--- src/rtl/latch_bank_write_ctrl.sv ---
// rtl/latch_bank_write_ctrl.sv - round-robin write sequencer for a bank of transparent latches
module latch_bank_write_ctrl #(
  parameter int WIDTH     = 8,
  parameter int NUM_LATCH = 4,
  parameter int ADDR_W    = 2,
  parameter int OPEN_CYC  = 2
) (
  input  logic                 clk,
  input  logic                 rst_n,
  input  logic [1:0]           req,
  input  logic [ADDR_W-1:0]    addr0,
  input  logic [WIDTH-1:0]     data0,
  input  logic [ADDR_W-1:0]    addr1,
  input  logic [WIDTH-1:0]     data1,
  output logic [1:0]           done,
  output logic                 err,
  output logic                 busy,
  output logic [NUM_LATCH-1:0] lat_en,
  output logic [WIDTH-1:0]     lat_d
);

  // OPEN lasts OPEN_CYC cycles: the counter runs from OPEN_CYC-1 down to 0.
  localparam logic [3:0] LP_OPEN_LAST = 4'(OPEN_CYC - 1);

  typedef enum logic [1:0] {S_IDLE, S_SETUP, S_OPEN, S_HOLD} state_t;

  state_t              r_state;
  logic                r_rr;
  logic                r_gnt;
  logic [ADDR_W-1:0]   r_addr;
  logic [3:0]          r_cnt;

  logic                w_gnt;
  logic [ADDR_W-1:0]   w_addr;
  logic [WIDTH-1:0]    w_data;
  logic [NUM_LATCH-1:0] w_dec;
  logic                w_oor;

  // Arbitration: a lone request wins; on contention the requester not served last wins.
  always_comb begin
    w_gnt  = (req == 2'b11) ? ~r_rr : req[1];
    w_addr = w_gnt ? addr1 : addr0;
    w_data = w_gnt ? data1 : data0;
  end

  // Decode the captured address; an out-of-range address decodes to no enable at all.
  always_comb begin
    w_dec = '0;
    for (int i = 0; i < NUM_LATCH; i++) begin
      w_dec[i] = (int'(r_addr) == i);
    end
    w_oor = ~|w_dec;
  end

  // Sequencer IDLE -> SETUP -> OPEN x OPEN_CYC -> HOLD -> IDLE; every output is a flop.
  always_ff @(posedge clk or negedge rst_n) begin
    if (!rst_n) begin
      r_state <= S_IDLE;
      r_rr    <= 1'b1;
      r_gnt   <= 1'b0;
      r_addr  <= '0;
      r_cnt   <= '0;
      done    <= '0;
      err     <= 1'b0;
      busy    <= 1'b0;
      lat_en  <= '0;
      lat_d   <= '0;
    end else begin
      case (r_state)
        S_IDLE: begin
          done <= '0;
          err  <= 1'b0;
          if (|req) begin
            r_state <= S_SETUP;
            r_gnt   <= w_gnt;
            r_rr    <= w_gnt;
            r_addr  <= w_addr;
            lat_d   <= w_data;
            busy    <= 1'b1;
          end
        end
        S_SETUP: begin
          r_state <= S_OPEN;
          r_cnt   <= LP_OPEN_LAST;
          lat_en  <= w_dec;
        end
        S_OPEN: begin
          if (r_cnt == 4'd0) begin
            r_state <= S_HOLD;
            lat_en  <= '0;
          end else begin
            r_cnt <= r_cnt - 4'd1;
          end
        end
        S_HOLD: begin
          r_state <= S_IDLE;
          busy    <= 1'b0;
          done    <= r_gnt ? 2'b10 : 2'b01;
          err     <= w_oor;
        end
        default: r_state <= S_IDLE;
      endcase
    end
  end

endmodule
--- config.mk ---
export PLATFORM = asap7
export DESIGN_NAME = latch_bank_write_ctrl
export DESIGN_NICKNAME = d
export VERILOG_FILES = /design/src/rtl/latch_bank_write_ctrl.sv
export SDC_FILE = /design/constraint.sdc
export NUM_CORES = 1
export LEC_CHECK = 0
export ABC_AREA = 1
export ABC_CLOCK_PERIOD_IN_PS = 272
export BUFFER_PORTS_ARGS = -buffer_cell BUFx4_ASAP7_75t_R
export CORE_MARGIN = 2
export CORE_UTILIZATION = 32
export CORNER = TC
export CTS_CLUSTER_DIAMETER = 10
export DETAILED_ROUTE_END_ITERATION = 10
export PLACE_DENSITY = 0.55
export RECOVER_POWER = 100
export SYNTH_ARGS = -nofsm -noshare
export SYNTH_HDL_FRONTEND = slang
export SYNTH_SLANG_ARGS = --single-unit
--- constraint.sdc ---
# times in ps, capacitances in fF
create_clock -name clk -period 272 [get_ports clk]
set_clock_uncertainty 15 [all_clocks]
set_input_delay 54.4 -clock clk [delete_from_list [all_inputs] [get_ports clk]]
set_output_delay 54.4 -clock clk [all_outputs]
set_load 2 [all_outputs]
==> flow_summary.ini, run 1 <==
[run_status]
status = finished, final reports clean

[logic_synthesis]
synth_area_sq_um = 21.11
syn_inst = 154
avgSynthCellArea_sq_um = 0.1371
ys_warn_count = 1
synth_cell_types = 22
seq_area_frac_synth_pct = 44.89
synth-seq-cells = 25

[place]
dp_hpwl_um = 333.2
dpl.cell_count = 271
place_congestion = 0.5366
io_buffers = 38

[power_and_ir_drop]
power.leakage_nw = 18.15
ir_worst_vdd_v = 0.004358
p_per_area_nw_per_um2 = 22290

[detailed_routing]
totalWireLength_um = 395
vias = 1400
ant_nets = 0
wl_per_cell_um = 1.431
vias_per_cell = 5.072
drtIter0Drc = 43
dr.pass1.iters = 2
drc = 0

[cts]
cts.sinks = 25
cts.clk_slew.worst_paths_ps = 46
cts_hold_buf = 1
cts_resized = 0
cts_root_buf = BUFx2
postCtsSetupRepairBufs = 0
insertion_delay_ps = 52
cts_tree = done
clock_path_buffers = 2
h-tree-depth = 1
numCtsBuffers = 3

[timing]
min_period_ps = 250.7
max_freq_mhz = 3990
final_max_slew_viol_count = 0
setup_violations = 0
maxSlewHeadroom_pct = 65.14
fin_setup_tns_ps = 0
rsz0062_at_grt = no
worst_pin_slew_ps = 111.6
fin_crit_sh_pct = 92.15
hold_viol = 0

[critical_path]
cp_max_fo = 6
crit_arrival_ps = 269
cp.required_ps = 290
cp-start-kind = flop
crit_type = flop to flop
end_kind = flop

[layout]
antennaDiodeCount = 0
syn2layout_area_growth_pct = 30.87
num-nets-final = 243
fillers = 356
drive_above_1_share_pct = 30.28
layout_commonest_cell = OAI21x1
layout_common_cells = 39 x OAI21x1, 37 x BUFx4, 35 x INVx1, 25 x DFFASRHQNx1, 25 x TIEHIx1
final_cells = 276

[global_routing]
grt_max_degree = 26
grt_pass1_wl_um = 662
first_global_vias = 1416
grt.overflow.total = 0
grt_use_total_pct = 3.423

[run]
cap_violations = 0

[floorplan]
row_count = 29
die_w_um = 12.12
io_pins = 40
initial_utilization_pct = 33.51
die-height_um = 12.12
die_area_sq_um = 146.9
coreArea_sq_um = 63.00

[min_path]
hold_class = input pin to flop
kinds of logic after synthesis:
logic type                share of synthesized area, %
AOI/OAI and AO/OA                                27.42
buffers and inverters                            11.46
and+or+nand+nor                                  13.54
DFF                                              44.89
xor gates and xnor gates                         2.279
other                                           0.4144
cells in the mapped netlist:
master	n	area share, %
OR4x1	3	1.5
TIELOx1	1	0.21
INVx1	34	7.0
NOR2x1	4	1.7
OAI21x1	39	22
TIEHIx1	1	0.21
INVx2	2	0.55
AND4x1	1	0.48
OAI22x1	1	0.69
NAND2x1	7	2.9
AOI21x1	6	3.3
BUFx3	1	0.41
AO21x1	3	1.2
BUFx6f	3	2.1
AND2x2	12	5.0
NAND2x2	2	1.4
DFFASRHQNx1	25	45
XOR2x2	1	0.76
NOR2x2	1	0.69
XNOR2x2	2	1.5
BUFx2	4	1.4
AO22x1	1	0.62
final cells by class:
type | count | area, sq um | area share [%]
clock inverters | 1 | 0.08748 | 0.3166
flip-flops and latches | 25 | 9.477 | 34.30
tie cells | 26 | 1.137 | 4.116
multi-input cells | 83 | 9.069 | 32.82
inverters | 36 | 1.589 | 5.752
repair buffers | 44 | 4.359 | 15.78
well taps | 58 | 1.691 | 6.121
clock buffers | 3 | 0.2187 | 0.7916
worst paths after layout:
kind | startpoint | end | slack (ps) | depth (start not counted)
min reg2reg | lat_en[2]$_DFFE_PN0P_ | lat_en[2]$_DFFE_PN0P_ | 38 | 1
max reg2reg | r_state[1]$_DFFE_PN0P_ | lat_en[2]$_DFFE_PN0P_ | 21 | 5
min in group asynchronous | rst_n | lat_en[1]$_DFFE_PN0P_ | 11 | 2
max | r_state[1]$_DFFE_PN0P_ | lat_en[2]$_DFFE_PN0P_ | 21 | 5
min | data0[4] | lat_d[4]$_DFFE_PN0P_ | 8 | 3
max in group asynchronous | rst_n | r_rr$_DFFE_PN1P_ | 171 | 2
stage by stage:
stage	power (W)	utilization [%]	area (sq um)	hold WS, ps	worst slack [ps]
floorplan	0.0005009	-	22.16	12.73	61.78
global placement	0.0005823	43.42	27.35	41.73	33.48
detailed placement	0.0005824	43.42	27.35	41.83	29.79
CTS	0.0006290	44.02	27.73	4.146	26.96
global route	0.0006481	43.86	27.63	6.189	10.21
finish	0.0006158	43.86	27.63	7.916	21.34
flip-flops by register name (all words and copies together), names as in the netlist:
register  flops
r_addr        2
r_state       2
lat_en        4
r_cnt         4
r_gnt         1
r_rr          1
lat_d         8
busy          1
done          2
worst max-delay path, stage by stage (launching register included):
cell         delay [ps]
DFFASRHQNx1          97
INVx2                25
NAND2x1              24
INVx1                26
AOI21x1              27
OAI21x1              16
routing by layer:
layer,global-route usage (%),up-vias,routed length [um]
M6,0,0,0
M5,2.083,0,34
M4,1.922,27,38
M1,-,577,-
M7,0,-,0
M2,6.635,735,144
M3,6.274,61,178
where the power goes:
group / total (W) / leakage (nW) / internal [W] / switching, W
registers: 0.000217 / 4.15 / 0.000174 / 0.0000429
clock network: 0.0000486 / 0.307 / 0.0000134 / 0.0000352
logic: 0.000350 / 13.7 / 0.000153 / 0.000197
Note: power is estimated with default switching activity, not from simulation.
==> run 2, diff against run 1 <==
CORE_ASPECT_RATIO = 1.25   (was not set)
==> run 2 against run 1 <==
Effect of this change:
- count of clock-buffer cells in the layout increased by 1
- total power about the same
- first-iteration DRC count decreased by 77%
- core utilization decreased by 0.34 points
- sequential power about the same
- largest power group unchanged
- highest routed layer unchanged
==> flow_summary.ini, run 2 (synthesis gave the netlist of run 1 again) <==
[run_status]
status = finished, final reports clean

[cts]
cts_root_buf = BUFx2
numCtsBuffers = 3
cts_tree = done
postCtsSetupRepairBufs = 0
cts.clk_slew.worst_paths_ps = 42
clock_path_buffers = 2
insertion_delay_ps = 49
cts_resized = 0
h-tree-depth = 1
cts.sinks = 25

[layout]
layout_commonest_cell = OAI21x1
largestRegisters = lat_d (8), lat_en (4), r_cnt (4)
final_cells = 284
fin_area_sq_um = 27.85
largest_reg_flops = 8
num-nets-final = 243
drive_above_1_share_pct = 30.28
layout_common_cells = 39 x OAI21x1, 37 x BUFx4, 35 x INVx1, 25 x DFFASRHQNx1, 25 x TIEHIx1
antennaDiodeCount = 0
utilization_pct = 43.52
syn2layout_area_growth_pct = 31.91
regMostFlops = lat_d

[timing]
setup_violations = 0
worst_pin_slew_ps = 114.3
fin_setup_tns_ps = 0
min_period_ps = 248.6
final_max_slew_viol_count = 0
fin_crit_sh_pct = 91.39
rsz0062_at_grt = no
max_freq_mhz = 4023
maxSlewHeadroom_pct = 64.27
hold_viol = 0

[place]
place_congestion = 0.5318
io_buffers = 38
dp_hpwl_um = 338.2
dpl-instance-area_sq_um = 27.59
dpl.cell_count = 279

[detailed_routing]
ant_nets = 0
wl_per_cell_um = 1.430
drtIter0Drc = 10
drc = 0
dr.pass1.iters = 2
vias = 1396
totalWireLength_um = 406
vias_per_cell = 4.915

[min_path]
hold_class = input pin to flop

[floorplan]
coreArea_sq_um = 63.99
die-height_um = 13.08
io_pins = 40
die_w_um = 11.26
initial_utilization_pct = 32.99
die_area_sq_um = 147.3
row_count = 33

[power_and_ir_drop]
p_per_area_nw_per_um2 = 22130
power.leakage_nw = 18.12
p_total_w = 0.0006162
ir_worst_vdd_v = 0.003849

[global_routing]
grt_use_total_pct = 3.602
first_global_vias = 1410
grt.overflow.total = 0
grt_max_degree = 26
grt_pass1_wl_um = 673

[critical_path]
cp_max_fo = 6
crit_type = flop to flop
end_kind = flop
cp.required_ps = 288
crit_arrival_ps = 265
cp-start-kind = flop

[run]
cap_violations = 0
-- run 2: cell type report --
class / count / area [sq um]
multi-input combinational: 83 / 9.069
timing repair buffer: 44 / 4.359
tap: 66 / 1.925
tie: 26 / 1.137
fill: 374 / 36.14
sequential: 25 / 9.477
inverter: 36 / 1.589
clock buffer: 4 / 0.2916
-- run 2: stage by stage --
step	hold slack [ps]	setup WS [ps]
floorplan	12.73	61.78
detailed placement	41.76	30.34
global placement	41.50	31.82
CTS	6.227	29.09
finish	10.90	23.42
global route	7.309	11.90
-- run 2: timing repair --
| item | in CTS | in global routing |
|---|---|---|
| endpoints found under the setup margin | 0 | 0 |
| hold buffers | 1 | 0 |
| endpoints found under the hold margin | 24 | 0 |
-- run 2: critical path: stages (launching register included) --
cell and delay [ps]:
DFFASRHQNx1 96, INVx2 25, NAND2x1 24, INVx1 26
AOI21x1 27, OAI21x1 17
-- run 2: report_power, final --
group	internal (W)	leakage (nW)	switching [W]
sequential	0.000174	4.15	0.0000430
combinational	0.000153	13.7	0.000198
clock	0.0000151	0.273	0.0000322
-- run 2: layer usage --
| layer | GRT usage, % | vias up | wire length (um) |
|---|---|---|---|
| M1 | - | 577 | - |
| M2 | 7.034 | 749 | 154 |
| M3 | 6.858 | 57 | 186 |
| M4 | 3.003 | 13 | 59 |
| M5 | 0.8218 | 0 | 6 |
| M6 | 0 | 0 | 0 |
| M7 | 0 | - | 0 |
-- run 2: final timing paths --
kind	slack, ps	from	end	cells past startpoint
min reg2reg	39	done[1]$_DFFE_PN0P_	done[1]$_DFFE_PN0P_	1
min in group asynchronous	15	rst_n	lat_en[3]$_DFFE_PN0P_	2
max reg2reg	23	r_state[1]$_DFFE_PN0P_	lat_en[1]$_DFFE_PN0P_	5
max in group asynchronous	168	rst_n	r_rr$_DFFE_PN1P_	2
min	11	data0[5]	lat_d[5]$_DFFE_PN0P_	3
max	23	r_state[1]$_DFFE_PN0P_	lat_en[1]$_DFFE_PN0P_	5
==> run 3, diff against run 2 <==
CORE_UTILIZATION = 40   (was 32)
PLACE_DENSITY = 0.65   (was 0.55)
==> run 3 against run 2 <==
Effect of this change:
- sequential power about the same
- combinational power about the same
- die area decreased by 14%
- core utilization increased by 12 points
- total power increased by 2.6%
- global-route usage increased by 0.78 points
- non-clock buffer count unchanged
- worst hold slack got worse by 1.5 ps
- sequential share of layout area increased by 0.13 points
- count of clock-buffer cells in the layout unchanged
- critical path type unchanged
- critical endpoint is now lat_en[2]$_DFFE_PN0P_
==> flow_summary.ini, run 3 (synthesis gave the netlist of run 1 again) <==
[run_status]
status = finished, final reports clean

[power_and_ir_drop]
netSwitchingPower_w = 0.0002778
pwr-share-seq_pct = 34.4
p_per_area_nw_per_um2 = 22790
pwr-share-comb_pct = 56.0
power.leakage_nw = 18.36
p_sw_share_pct = 43.94
ir_worst_vdd_v = 0.003855
internal_power_w = 0.0003545
clockPowerShare_pct = 9.6

[layout]
num-nets-final = 243
layout_common_cells = 39 x OAI21x1, 37 x BUFx4, 35 x INVx1, 25 x DFFASRHQNx1, 25 x TIEHIx1
fin_area_sq_um = 27.75
layout_commonest_cell = OAI21x1
largestRegisters = lat_d (8), lat_en (4), r_cnt (4)
fillers = 291
regMostFlops = lat_d
syn2layout_area_growth_pct = 31.42
largest_reg_flops = 8
antennaDiodeCount = 0
drive_above_1_share_pct = 30.28

[global_routing]
first_global_vias = 1520
grt_max_degree = 26
grt_use_total_pct = 4.383
grt_pass1_wl_um = 734
grt.overflow.total = 0

[cts]
numCtsBuffers = 3
insertion_delay_ps = 51
cts.sinks = 25
cts_root_buf = BUFx2
cts.clk_slew.worst_paths_ps = 45
h-tree-depth = 1
clock_path_buffers = 2
cts_resized = 0
postCtsSetupRepairBufs = 0
cts_tree = done

[detailed_routing]
dr.pass1.iters = 2
wl_m3_um = 210
wl_m4_um = 55
drtIter0Drc = 31
drc = 0
highest_layer = M5
vias = 1440
totalWireLength_um = 426
vias_per_cell = 5.217
m2_length_um = 140
wl_per_cell_um = 1.543
ant_nets = 0

[critical_path]
cp_num_cells = 5
crit_type = flop to flop
end_kind = flop
endpoint = lat_en[2]$_DFFE_PN0P_
crit_family = flip-flops
slowest_delay_ps = 97
r2r_slack_ps = 18
cp-start-kind = flop
cp.required_ps = 289
cp-startpoint = r_state[1]$_DFFE_PN0P_
path_cells = INVx2 > NAND2x1 > INVx1 > AOI21x1 > OAI21x1
worstRegToRegCells = 5
cp.buffers_inverters = 2
crit_arrival_ps = 271
cp_slowest_cell = DFFASRHQNx1
cp_max_fo = 6
r2r-start = r_state[1]$_DFFE_PN0P_
r2r_end = lat_en[2]$_DFFE_PN0P_

[timing]
fin_setup_tns_ps = 0
final_max_slew_viol_count = 0
hold_viol = 0
max_freq_mhz = 3933
setup_violations = 0
worst_pin_slew_ps = 117.8
rsz0062_at_grt = no
maxSlewHeadroom_pct = 63.18
min_period_ps = 254.3
fin_crit_sh_pct = 93.48

[floorplan]
die_w_um = 10.50
io_pins = 40
coreArea_sq_um = 50.32
die-height_um = 12.12
row_count = 29
initial_utilization_pct = 41.96
die_area_sq_um = 127.2

[run]
cap_violations = 0

[min_path]
hold_class = input pin to flop

[place]
dpl-instance-area_sq_um = 27.35
dp_hpwl_um = 358.9
place_congestion = 0.5269
io_buffers = 38
[run 3: layout make-up]
cell class,instances,area [sq um],area share (%)
Multi-Input combinational cell,83,9.069,32.69
Timing Repair Buffer,44,4.359,15.71
Inverter,36,1.589,5.728
Clock buffer,4,0.4228,1.524
Sequential cell,25,9.477,34.16
Tap cell,58,1.691,6.096
Tie cell,26,1.137,4.099
[run 3: how the worst min path moves through the flow]
stage,end,cells past startpoint,slack [ps],start
after global placement,done[1]$_DFFE_PN0P_,1,42,done[1]$_DFFE_PN0P_
after floorplan,r_rr$_DFFE_PN1P_,0,13,rst_n
after detailed placement,lat_en[0]$_DFFE_PN0P_,1,42,lat_en[0]$_DFFE_PN0P_
final,lat_d[4]$_DFFE_PN0P_,3,9,data0[4]
after global routing,lat_d[5]$_DFFE_PN0P_,3,8,data0[5]
after CTS,lat_d[5]$_DFFE_PN0P_,2,6,rst_n
[run 3: repair_timing]
item                                    in CTS  in global routing
hold buffers                                 1                  0
endpoints found under the setup margin       0                  0
hold endpoints to repair                    24                  0
[run 3: worst register-to-register path, delay by kind of cell (launching register included)]
family                 cells  stage delay, ps
and+or+nand+nor            1              25
buffers and inverters      2              53
AOI/OAI and AO/OA          2              45
DFF                        1              97
[run 3: metrics by stage]
| stage | hold WS [ps] | utilization, % | worst slack, ps | cells | total power (W) |
|---|---|---|---|---|---|
| after global routing | 7.858 | 55.14 | 8.665 | 276 | 0.0006627 |
| final | 9.376 | 55.14 | 17.74 | 276 | 0.0006323 |
| after CTS | 6.004 | 55.35 | 24.76 | 276 | 0.0006431 |
| after global placement | 41.58 | 54.36 | 35.43 | 271 | 0.0005790 |
| after floorplan | 12.73 | - | 61.78 | 178 | 0.0005009 |
| after detailed placement | 42.02 | 54.36 | 28.39 | 271 | 0.0005846 |
[run 3: routing by layer]
| layer | vias up | GRT usage (%) |
|---|---|---|
| M4 | 21 | 3.334 |
| M2 | 780 | 7.522 |
| M5 | 0 | 1.694 |
| M7 | - | 0 |
| M6 | 0 | 0 |
| M3 | 62 | 8.938 |
| M1 | 577 | - |
[run 3: power groups by stage]
stage,logic (W),registers (W),clock network [W]
after floorplan,0.000292,0.000209,0
after global placement,0.000358,0.000221,0
after detailed placement,0.000362,0.000222,0
after CTS,0.000363,0.000218,0.0000614
after global routing,0.000377,0.000222,0.0000641
final,0.000354,0.000217,0.0000606
